### src/rtl/led_strip_animator.sv
// led_strip_animator
//   Streams a NUM_LEDS-word frame buffer to a WS2812-style single-wire LED
//   strip, generating the per-bit high/low timing itself. After each frame it
//   holds the line low for FRAME_GAP_CYC cycles (strip latch), then rotates the
//   buffer forward, backward or holds it according to mode.
//
// Ports:
//   clk          system clock
//   rst          synchronous, active-high reset
//   enable       run frames back to back while high
//   mode[1:0]    00 static, 01 rotate forward, 10 rotate reverse, 11 blank
//   load_req     one-cycle pulse: capture frame_data (deferred while busy)
//   frame_data   new pattern, LED0 in the top BPL bits
//   dout         registered strip data line
//   busy         high whenever a frame (LOAD/SEND/GAP) is in progress
//   frame_done   one-cycle pulse on the last gap cycle
//   frame_count  completed frames, wraps at 16 bits
module led_strip_animator #(
  parameter int NUM_LEDS      = 6,
  parameter int BPL           = 24,
  parameter int T0H_CYC       = 19,
  parameter int T1H_CYC       = 38,
  parameter int TBIT_CYC      = 60,
  parameter int FRAME_GAP_CYC = 720000
) (
  input  logic                    clk,
  input  logic                    rst,
  input  logic                    enable,
  input  logic [1:0]              mode,
  input  logic                    load_req,
  input  logic [NUM_LEDS*BPL-1:0] frame_data,
  output logic                    dout,
  output logic                    busy,
  output logic                    frame_done,
  output logic [15:0]             frame_count
);

  localparam int W     = NUM_LEDS * BPL;
  localparam int CYC_W = (TBIT_CYC > 1) ? $clog2(TBIT_CYC) : 1;
  localparam int BIT_W = (W > 1) ? $clog2(W) : 1;
  localparam int GAP_W = (FRAME_GAP_CYC > 1) ? $clog2(FRAME_GAP_CYC) : 1;

  localparam logic [CYC_W-1:0] CYC_LAST = CYC_W'(TBIT_CYC - 1);
  localparam logic [BIT_W-1:0] BIT_LAST = BIT_W'(W - 1);
  localparam logic [GAP_W-1:0] GAP_LAST = GAP_W'(FRAME_GAP_CYC - 1);
  localparam logic [CYC_W:0]   T0H_EXT  = (CYC_W+1)'(T0H_CYC);
  localparam logic [CYC_W:0]   T1H_EXT  = (CYC_W+1)'(T1H_CYC);

  typedef enum logic [1:0] {IDLE, LOAD, SEND, GAP} state_t;

  state_t             state_reg, state_next;
  logic [W-1:0]       frame_buf_reg, frame_buf_next;
  logic               pend_reg, pend_next;
  logic [W-1:0]       pend_data_reg, pend_data_next;
  logic [W-1:0]       shift_reg, shift_next;
  logic               blank_reg, blank_next;
  logic [CYC_W-1:0]   cyc_reg, cyc_next;
  logic [BIT_W-1:0]   bit_reg, bit_next;
  logic [GAP_W-1:0]   gap_reg, gap_next;
  logic               dout_reg, dout_next;
  logic [15:0]        count_reg, count_next;

  logic [W-1:0]       load_src;
  logic [CYC_W:0]     cyc_inc;
  logic               cur_bit_one;

  // The frame to transmit: a deferred load takes priority over the buffer.
  assign load_src    = pend_reg ? pend_data_reg : frame_buf_reg;
  assign cyc_inc     = {1'b0, cyc_reg} + (CYC_W+1)'(1);
  assign cur_bit_one = shift_reg[W-1] & ~blank_reg;

  always_comb begin
    state_next     = state_reg;
    frame_buf_next = frame_buf_reg;
    pend_next      = pend_reg;
    pend_data_next = pend_data_reg;
    shift_next     = shift_reg;
    blank_next     = blank_reg;
    cyc_next       = cyc_reg;
    bit_next       = bit_reg;
    gap_next       = gap_reg;
    count_next     = count_reg;
    dout_next      = 1'b0;

    case (state_reg)
      IDLE: begin
        if (load_req) begin
          frame_buf_next = frame_data;
          pend_next      = 1'b0;
        end
        if (enable) state_next = LOAD;
      end

      LOAD: begin
        frame_buf_next = load_src;
        pend_next      = 1'b0;
        shift_next     = load_src;
        blank_next     = (mode == 2'b11);
        cyc_next       = '0;
        bit_next       = '0;
        // dout is registered, so cycle 0 of bit 0 (always high) is set up here.
        dout_next      = 1'b1;
        state_next     = SEND;
      end

      SEND: begin
        if (cyc_reg == CYC_LAST) begin
          cyc_next = '0;
          if (bit_reg == BIT_LAST) begin
            gap_next   = '0;
            state_next = GAP;
          end else begin
            bit_next   = bit_reg + BIT_W'(1);
            shift_next = {shift_reg[W-2:0], 1'b0};
            blank_next = (mode == 2'b11);
            dout_next  = 1'b1;
          end
        end else begin
          cyc_next  = cyc_reg + CYC_W'(1);
          // Look one cycle ahead so the registered line shows the right level.
          dout_next = (cyc_inc < (cur_bit_one ? T1H_EXT : T0H_EXT));
        end
      end

      GAP: begin
        if (gap_reg == GAP_LAST) begin
          count_next = count_reg + 16'd1;
          // A deferred load replaces the buffer at the next LOAD, unrotated.
          if (!pend_reg) begin
            case (mode)
              2'b01:   frame_buf_next = {frame_buf_reg[W-BPL-1:0], frame_buf_reg[W-1 -: BPL]};
              2'b10:   frame_buf_next = {frame_buf_reg[BPL-1:0], frame_buf_reg[W-1:BPL]};
              default: frame_buf_next = frame_buf_reg;
            endcase
          end
          state_next = enable ? LOAD : IDLE;
        end else begin
          gap_next = gap_reg + GAP_W'(1);
        end
      end

      default: state_next = IDLE;
    endcase

    // Requests while a frame runs are parked; the newest one wins.
    if (load_req && (state_reg != IDLE)) begin
      pend_next      = 1'b1;
      pend_data_next = frame_data;
    end
  end

  always_ff @(posedge clk) begin
    if (rst) begin
      state_reg     <= IDLE;
      frame_buf_reg <= '0;
      pend_reg      <= 1'b0;
      pend_data_reg <= '0;
      shift_reg     <= '0;
      blank_reg     <= 1'b0;
      cyc_reg       <= '0;
      bit_reg       <= '0;
      gap_reg       <= '0;
      dout_reg      <= 1'b0;
      count_reg     <= '0;
    end else begin
      state_reg     <= state_next;
      frame_buf_reg <= frame_buf_next;
      pend_reg      <= pend_next;
      pend_data_reg <= pend_data_next;
      shift_reg     <= shift_next;
      blank_reg     <= blank_next;
      cyc_reg       <= cyc_next;
      bit_reg       <= bit_next;
      gap_reg       <= gap_next;
      dout_reg      <= dout_next;
      count_reg     <= count_next;
    end
  end

  assign dout        = dout_reg;
  assign busy        = (state_reg != IDLE);
  assign frame_done  = (state_reg == GAP) && (gap_reg == GAP_LAST);
  assign frame_count = count_reg;

endmodule

### config.mk
export PLATFORM = ihp-sg13g2
export DESIGN_NAME = led_strip_animator
export DESIGN_NICKNAME = d
export VERILOG_FILES = /design/src/rtl/led_strip_animator.sv
export SDC_FILE = /design/constraint.sdc
export NUM_CORES = 1
export LEC_CHECK = 0
export BUFFER_PORTS_ARGS = -buffer_cell sg13g2_buf_2
export CAP_MARGIN = 20
export CORE_UTILIZATION = 25
export CTS_CLUSTER_DIAMETER = 30
export DETAILED_ROUTE_END_ITERATION = 6
export PLACE_DENSITY_LB_ADDON = 0.1
export SYNTH_ARGS = -nofsm -noshare
export SYNTH_HDL_FRONTEND = slang
export SYNTH_SLANG_ARGS = --single-unit
### constraint.sdc
create_clock -name clk -period 2.5 [get_ports clk]
set_input_delay 0.125 -clock clk [delete_from_list [all_inputs] [get_ports clk]]
set_output_delay 0.125 -clock clk [all_outputs]
set_load 0.005 [all_outputs]
==> impl_metrics.yaml, run 1 <==
cts:
  cts_tree: "done"
  clk_pin_slew_ps: 20
  clock-sinks: 487
  worstSkewPairLatency_ps: 430
  cts-buffers-inserted: 260
  holdBufCountCts: 149
  htreeDepth: 5
  postCtsSetupBuffers: 0
  cts_root_buf: "buf_16"
  clock_path_buffers: 4
  post_cts_resized: 0
detailed_routing:
  detail_route.wl_per_cell_microns: 32.62
  drt_iter0_markers: 1439
  drc: 0
  wl_metal4_mm: 3.489
  totalWireLength_mm: 168.7
  ant_nets: 0
  vias_per_cell: 5.661
  via_count: 29273
  first_pass_iters: 4
  wl_metal2_mm: 86.42
  metal3_length_mm: 78.73
logic_synthesis:
  avgSynthCellArea_sq_um: 14.09
  netlist_area_sq_um: 53130
  synth-seq-cells: 487
  ys_seq_area_share_pct: 44.91
  ys_types: 35
  synthFlopType: "dfrbpq_1"
  synth_largest_area_cell: "dfrbpq_1"
  synthCells: 3772
  synth_area_leaders: "dfrbpq_1, nand2_1, a21oi_1, a22oi_1, nor3_1"
  synth_xor_area_share_pct: 0.4099
  synthMuxAreaShare_pct: 0.6831
  yosysWarnings: 1
  synth_comb_area_leader: "simple AND/OR/NAND/NOR gates"
  yosysTopAreaCellShare_pct: 44.91
  synth-compound-area-share_pct: 16.72
  yosys.area_share.simple_pct: 28.29
layout:
  regArea_sq_um: 23860
  layout_commonest_cell: "nand2_1"
  nets: 5168
  syn_to_final_growth_pct: 40.04
  drive_above_1_share_pct: 12.18
  final_cell_mix: "nand2_1, dfrbpq_1, tiehi"
  multi_input_area_sq_um: 24500
  fillers: 13982
  n_antenna_cell: 0
floorplan:
  initial_core_util_pct: 25.24
  die_h_microns: 496.0
  ios: 169
  coreArea_sq_um: 210500
  die_w_microns: 496.0
  die_area_sq_um: 246000
  rows: 121
  tap_cells: 0
pwr:
  p_per_area_nw_per_um2: 479.8
  leakagePower_nw: 8939
  vdd_ir_drop_max_mv: 36.68
  finalPower_w: 0.03570
sta:
  finalMaxSlewViolations: 0
  tightestPinTransition_ps: 510.8
  fin_tns_setup_ps: 0
  rsz0062_at_grt: "false"
  final_hold_viol_count: 0
  fmax_mhz: 492.5
  period_needed_ps: 2030
  drv_fanout: 1
  slew_headroom_pct: 79.63
  fin_skew_ps: 8.480
  finalCritPeriodShare_pct: 81.21
  setup_viol: 0
run_status:
  outcome: "finished with violations"
  violations: "max-fanout violations"
grt:
  antenna_found_initial: 0
  grt_first_pass_wirelength_mm: 242.6
  grt_overflow_total: 0
  grt.total_usage_pct: 8.786
  grt_max_degree: 17
  grt_pass1_vias: 31170
place:
  dp_hpwl_mm: 136.8
  place.gp.congestion: 0.4949
  portBuffers: 168
setup_path:
  cp.required_ps: 2780
  path_class: "reg2reg"
  startpoint_type: "flop"
  crit_fanout: 8
  arrival_ps: 2310
  cp-end-kind: "flop"
worst_hold_path:
  hold_path_class: "in2reg"
flow_run:
  drv_cap: 0
==> synth_stat cells, types with 51 or more instances <==
cell,number
nand2_1,1026
dfrbpq_1,487
a21oi_1,456
a22oi_1,289
buf_1,248
nor3_1,242
nand3_1,166
inv_1,164
o21ai_1,164
nor2b_1,155
nor3_2,68
nor2_1,53
buf_2,51
==> per-stage QoR <==
stage / setup WS, ps / area (sq um) / instances / util (%) / hold WS (ps)
after floorplan: 1093 / 56660 / 4258 / - / 230.8
after global placement: 539.5 / 58740 / 4606 / 27.90 / 282.3
after detailed placement: 514.1 / 58740 / 4607 / 27.90 / 286.3
after CTS: 422.9 / 74400 / 5171 / 35.34 / 135.9
after global routing: 295.2 / 74400 / 5171 / 35.34 / 131.9
final: 469.7 / 74400 / 5171 / 35.34 / 251.0
==> report_power, final <==
group	internal, W	switching (W)
Clock	0.0160	0.00494
Sequential	0.0113	0.000529
Combinational	0.00109	0.00183
==> final timing paths <==
| kind | start | to | slack, ps | depth (start not counted) |
|---|---|---|---|---|
| worst min-delay path | frame_data[13] | pend_data_reg[13]$_SDFFE_PP0P_ | 250 | 4 |
| worst min register to register | shift_reg[50]$_SDFFE_PP0P_ | shift_reg[50]$_SDFFE_PP0P_ | 290 | 2 |
| worst max register to register | state_reg[1]$_SDFFE_PP0P_ | frame_buf_reg[78]$_SDFFE_PP0P_ | 470 | 9 |
| worst max-delay path | state_reg[1]$_SDFFE_PP0P_ | frame_buf_reg[78]$_SDFFE_PP0P_ | 470 | 9 |
==> kinds of logic after synthesis <==
family / Yosys count
and+or+nand+nor: 1787
AOI/OAI and AO/OA: 918
buffers and inverters: 544
DFF: 487
muxes: 20
xor gates and xnor gates: 15
other: 1
==> layer usage <==
layer   track usage (%)  part of all wire (%)  up-vias
Metal4           0.1424                   2.1        2
Metal2            20.37                    51    13426
Metal3            15.04                    47      392
Metal5                0                 0.012        -
Metal1                -                     -    15453
==> cell type report <==
cell class / count / share of cell area (%)
inverter: 164 / 1.200
timing repair buffer: 878 / 11.28
clock buffer: 274 / 16.67
tie: 487 / 4.750
clock inverter: 141 / 1.102
sequential: 487 / 32.06
multi-input combinational: 2740 / 32.93
==> critical path: stages, from the launching register on <==
cell and delay, ps:
dfrbpq_1 260, buf_1 230, buf_1 210, buf_1 180, buf_1 170, buf_1 210, buf_1 210, buf_1 210
a22oi_1 110, nor3_1 100
(Power assumes the default switching activity.)
==> run 2, diff against run 1 <==
clock period = 1.73 ns   (was 2.5 ns; I/O delays follow)
==> run 2 against run 1 <==
Effect of this change: the flow still finishes with violations (max-fanout violations); via count rose by 2.3%; sequential power grew 45%; register-to-register slack got worse by 350 ps; largest cell class unchanged.
==> impl_metrics.yaml, run 2 (synthesis gave the netlist of run 1 again) <==
grt:
  grt_first_pass_wirelength_mm: 247.8
  grtUsagemetal4_pct: 0.1424
  grt-busiest-layer: "Metal2"
  grt_overflow_total: 0
  use_metal2_pct: 21.09
  grt_use_metal3_pct: 15.18
  grt_pass1_vias: 31248
  grt.total_usage_pct: 8.987
  antenna_found_initial: 0
  grt_max_degree: 17
sta:
  tightestPinTransition_ps: 291.0
  period_needed_ps: 1615
  fin_skew_ps: 14.51
  setup_viol: 0
  whs_ps: 204.5
  finalMaxSlewViolations: 0
  fin_tns_setup_ps: 0
  worst_slack_ps: 115.2
  slew_headroom_pct: 88.40
  drv_fanout: 1
  fmax_mhz: 619.3
  finalCritPeriodShare_pct: 93.34
  final_hold_viol_count: 0
layout:
  drive_above_1_share_pct: 14.62
  nets: 5291
  syn_to_final_growth_pct: 43.97
  layoutNonFillerInstCount: 5295
  layout_commonest_cell: "nand2_1"
  final_cell_mix: "nand2_1, tiehi, dfrbpq_1"
  n_antenna_cell: 0
  fillers: 13816
floorplan:
  initial_core_util_pct: 25.24
  coreArea_sq_um: 210500
  ios: 169
  tap_cells: 0
  die_w_microns: 496.0
  die_h_microns: 496.0
  rows: 121
  die_area_sq_um: 246000
worst_hold_path:
  min_to: "pend_data_reg[90]$_SDFFE_PP0P_"
  hold_path_class: "in2reg"
  min_path_cells: 4
  min-delay-start: "frame_data[90]"
place:
  dp_hpwl_mm: 138.8
  place.gp.congestion: 0.5058
  place_ws_ps: -105.3
  portBuffers: 168
  place_inst: 4728
run_status:
  outcome: "finished with violations"
  violations: "max-fanout violations"
detailed_routing:
  ant_nets: 0
  via_count: 29949
  first_pass_iters: 5
  totalWireLength_mm: 172.7
  drc: 0
  detail_route.wl_per_cell_microns: 32.62
  vias_per_cell: 5.656
  drt_iter0_markers: 1727
setup_path:
  crit_fanout: 8
  cp-end-kind: "flop"
  rr_endpoint: "shift_reg[24]$_SDFFE_PP0P_"
  cp.required_ps: 2020
  r2r_cells: 9
  arrival_ps: 1900
  startpoint_type: "flop"
  worst-path-buf-inv: 4
  path_class: "reg2reg"
  slowest_delay_ps: 260
  crit_path_top_delay_cell: "or4_1"
  crit_chain: "nand4_1 > or4_1 > a21oi_2 > buf_16 > buf_4 > buf_2 > buf_2 > nand2_1 > a21oi_1"
  critPathTopFamily: "simple AND/OR/NAND/NOR gates"
  r2r-start: "bit_reg[3]$_SDFFE_PP0P_"
  worst_path_most_repeated_cell: "buf_2"
  r2r_slack_ps: 120
cts:
  worstSkewPairLatency_ps: 430
  clk_pin_slew_ps: 20
  cts_tree: "done"
  cts-buffers-inserted: 256
  cts_root_buf: "buf_16"
  htreeDepth: 5
  clock-sinks: 487
  clock_path_buffers: 4
pwr:
  vdd_ir_drop_max_mv: 44.64
  finalPower_w: 0.05192
  leakagePower_nw: 8867
  p_per_area_nw_per_um2: 678.7
flow_run:
  drv_cap: 0
-- run 2: layout make-up --
type                    instances  area [sq um]  area share [%]
clock buffers                 274         12360           16.16
clock inverters               138         823.7           1.077
flip-flops and latches        487         23860           31.19
multi-input cells            2740         24510           32.04
tie cells                     487          3534           4.620
repair buffers               1005         10510           13.74
inverters                     164         892.7           1.167
-- run 2: how the worst max path moves through the flow --
stage	startpoint	end	slack [ps]	cells after the start
floorplan	gap_reg[14]$_SDFFE_PP0P_	frame_buf_reg[10]$_SDFFE_PP0P_	320	10
global placement	gap_reg[13]$_SDFFE_PP0P_	frame_buf_reg[81]$_SDFFE_PP0P_	70	8
detailed placement	state_reg[1]$_SDFFE_PP0P_	shift_reg[12]$_SDFFE_PP0P_	-110	11
CTS	state_reg[0]$_SDFFE_PP0P_	frame_done	10	7
global route	gap_reg[13]$_SDFFE_PP0P_	frame_buf_reg[102]$_SDFFE_PP0P_	-8	9
finish	bit_reg[3]$_SDFFE_PP0P_	shift_reg[24]$_SDFFE_PP0P_	120	9
-- run 2: metal layers --
metal	vias up	wire, microns
Metal3	533	79960
Metal1	15703	-
Metal2	13711	88240
Metal4	2	4500
Metal5	-	24
-- run 2: where the power goes --
group / internal, W / switching [W] / total (W)
clock: 0.0230 / 0.00715 / 0.0302
combinational: 0.00186 / 0.00276 / 0.00462
sequential: 0.0163 / 0.000765 / 0.0171
-- run 2: worst register-to-register path, stage delays in order, from the launching register on --
cell	delay [ps]
dfrbpq_1	210
nand4_1	210
or4_1	260
a21oi_2	120
buf_16	120
buf_4	110
buf_2	130
buf_2	160
nand2_1	70
a21oi_1	90
-- run 2: repair_timing --
item	4_1_cts	5_1_grt
setup buffers	5	2
gates resized for setup	8	14
hold buffers	149	0
endpoints found under the setup margin	26	85
endpoints found under the hold margin	252	0
pin swaps	2	4
-- run 2: metrics by stage --
step           instance area, sq um  utilization [%]
3_3_place_gp                  60700            28.83
5_1_grt                       76500            36.33
2_1_floorplan                 56660                -
6_report                      76500            36.33
4_1_cts                       76440            36.31
3_5_place_dp                  60760            28.86
==> run 3, diff against run 2 <==
PLACE_DENSITY_LB_ADDON = not set   (was 0.1)
REMOVE_ABC_BUFFERS = 1   (was not set)
==> run 3 against run 2 <==
Effect of this change: the run still ends with max-fanout violations unresolved; highest routed layer unchanged; count of clock-buffer cells in the layout shrank 46; power decreased by 11%; clock skew increased by 6.3 ps; via count down 0.65%; critical path depth did not move; clock power fell by 17%; sequential share of layout area rose by 1.2 points; global-route usage shrank 1.9 points; worst setup slack worse by 10 ps; sequential cell count did not move; final cell count decreased by 2.4%; wire length shrank 20%.
==> impl_metrics.yaml, run 3 (synthesis gave the netlist of run 1 again) <==
run_status:
  outcome: "finished with violations"
  violations: "max-fanout violations"
place:
  place_ws_ps: -23.59
  portBuffers: 168
  dp_hpwl_mm: 108.0
  place.gp.congestion: 0.4746
floorplan:
  die_h_microns: 496.0
  die_w_microns: 496.0
  tap_cells: 0
  initial_core_util_pct: 25.24
  ios: 169
  rows: 121
  coreArea_sq_um: 210500
  die_area_sq_um: 246000
sta:
  fin_tns_setup_ps: 0
  period_needed_ps: 1625
  finalCritPeriodShare_pct: 93.94
  worst_slack_ps: 104.8
  tightestPinTransition_ps: 264.0
  fin_skew_ps: 20.84
  finalMaxSlewViolations: 0
  fmax_mhz: 615.3
  setup_viol: 0
  slew_headroom_pct: 89.47
  rsz0062_at_grt: "true"
  drv_fanout: 1
  final_hold_viol_count: 0
cts:
  cts_tree: "done"
  htreeDepth: 5
  cts_root_buf: "buf_16"
  clock-sinks: 487
  cts-buffers-inserted: 213
  worstSkewPairLatency_ps: 420
  clock_path_buffers: 4
  clk_pin_slew_ps: 20
layout:
  utilization_pct: 34.95
  final_cell_mix: "nand2_1, tiehi, dfrbpq_1"
  layout_commonest_cell: "nand2_1"
  drive_above_1_share_pct: 14.17
  syn_to_final_growth_pct: 38.48
  nets: 5204
detailed_routing:
  drt_iter0_markers: 1762
  vias_per_cell: 5.758
  wl_metal2_mm: 70.80
  drc: 0
  ant_nets: 0
  first_pass_iters: 5
  metal3_length_mm: 61.04
  detail_route.wl_per_cell_microns: 26.68
  wl_metal4_mm: 5.861
  totalWireLength_mm: 137.9
  via_count: 29755
grt:
  use_metal2_pct: 17.33
  grt_max_degree: 17
  grtUsagemetal4_pct: 0.09546
  grt.total_usage_pct: 7.130
  grt_use_metal3_pct: 11.57
  grt-busiest-layer: "Metal2"
  grt_first_pass_wirelength_mm: 208.5
  grt_overflow_total: 0
  grt_pass1_vias: 29933
  antenna_found_initial: 6
setup_path:
  r2r-start: "gap_reg[2]$_SDFFE_PP0P_"
  path_class: "reg2reg"
  arrival_ps: 1900
  startpoint_type: "flop"
  r2r_cells: 9
  rr_endpoint: "frame_buf_reg[79]$_SDFFE_PP0P_"
  cp-end-kind: "flop"
  r2r_slack_ps: 100
  crit_fanout: 6
  cp.required_ps: 2000
flow_run:
  drv_cap: 0
worst_hold_path:
  min-delay-start: "rst"
  min_to: "pend_data_reg[30]$_SDFFE_PP0P_"
  hold_path_class: "in2reg"
  min_path_cells: 3
pwr:
  leakagePower_nw: 9051
  vdd_ir_drop_max_mv: 36.06
  p_per_area_nw_per_um2: 626.8
  finalPower_w: 0.04612
==> run 3: cell types whose count changed in the layout (fill, tap and decap cells not counted), sizes merged <==
cell         before   now
dlygate4sd3     149   148
buf            1130  1041
antennanp         0     1
inv             302   264
==> run 3: critical path, cell delays in order (launching register included) <==
cell and delay (ps):
dfrbpq_2 190, nand4_1 140, buf_1 100, or4_1 250
or4_1 300, buf_8 120, buf_8 90, buf_8 80
a22oi_1 140, nor3_2 70
==> run 3: power by group <==
group | switching, W | internal, W | total [W]
logic | 0.00253 | 0.00176 | 0.00430
clock network | 0.00618 | 0.0189 | 0.0250
registers | 0.000456 | 0.0163 | 0.0168
==> run 3: layer usage <==
layer   share of wire (%)  vias to the layer above
Metal5               0.12                        -
Metal4                4.3                       26
Metal3                 44                      954
Metal2                 51                    13356
Metal1                  -                    15419
==> run 3: worst max-delay path by stage <==
stage / slack [ps] / from / endpoint / cells after the start
finish: 100 / gap_reg[2]$_SDFFE_PP0P_ / frame_buf_reg[79]$_SDFFE_PP0P_ / 9
CTS: 4 / gap_reg[12]$_SDFFE_PP0P_ / frame_buf_reg[97]$_SDFFE_PP0P_ / 9
global route: -10 / gap_reg[2]$_SDFFE_PP0P_ / frame_buf_reg[45]$_SDFFE_PP0P_ / 9
detailed placement: -20 / state_reg[0]$_SDFFE_PP0P_ / shift_reg[30]$_SDFFE_PP0P_ / 11
global placement: 130 / gap_reg[12]$_SDFFE_PP0P_ / frame_buf_reg[123]$_SDFFE_PP0P_ / 8
floorplan: -6890 / state_reg[1]$_SDFFE_PP0P_ / bit_reg[4]$_SDFFE_PP0P_ / 4
==> run 3: final cells by class <==
class                   instances  area (sq um)
diodes                          1         5.443
clock buffers                 228         10100
clock inverters               100         635.0
fillers                     13570        137000
inverters                     164         892.7
multi-input cells            2740         24530
flip-flops and latches        487         23870
tie cells                     487          3534
repair buffers                961         10010
==> run 3: stage by stage <==
step / cell area, sq um / hold WS, ps / instances
6_report: 73580 / 131.6 / 5168
5_1_grt: 73580 / 66.43 / 5168
4_1_cts: 73330 / 63.10 / 5158
3_5_place_dp: 60140 / 269.1 / 4679
3_3_place_gp: 60110 / 262.9 / 4675
2_1_floorplan: 52790 / 139.2 / 3878
==> run 3: timing repair <==
item                                   in CTS  in global routing
setup endpoints to repair                   4                100
pin swaps                                   3                 19
setup buffers                               3                  9
endpoints found under the hold margin     288                  0
hold buffers                              148                  0
resized for setup                           6                 51
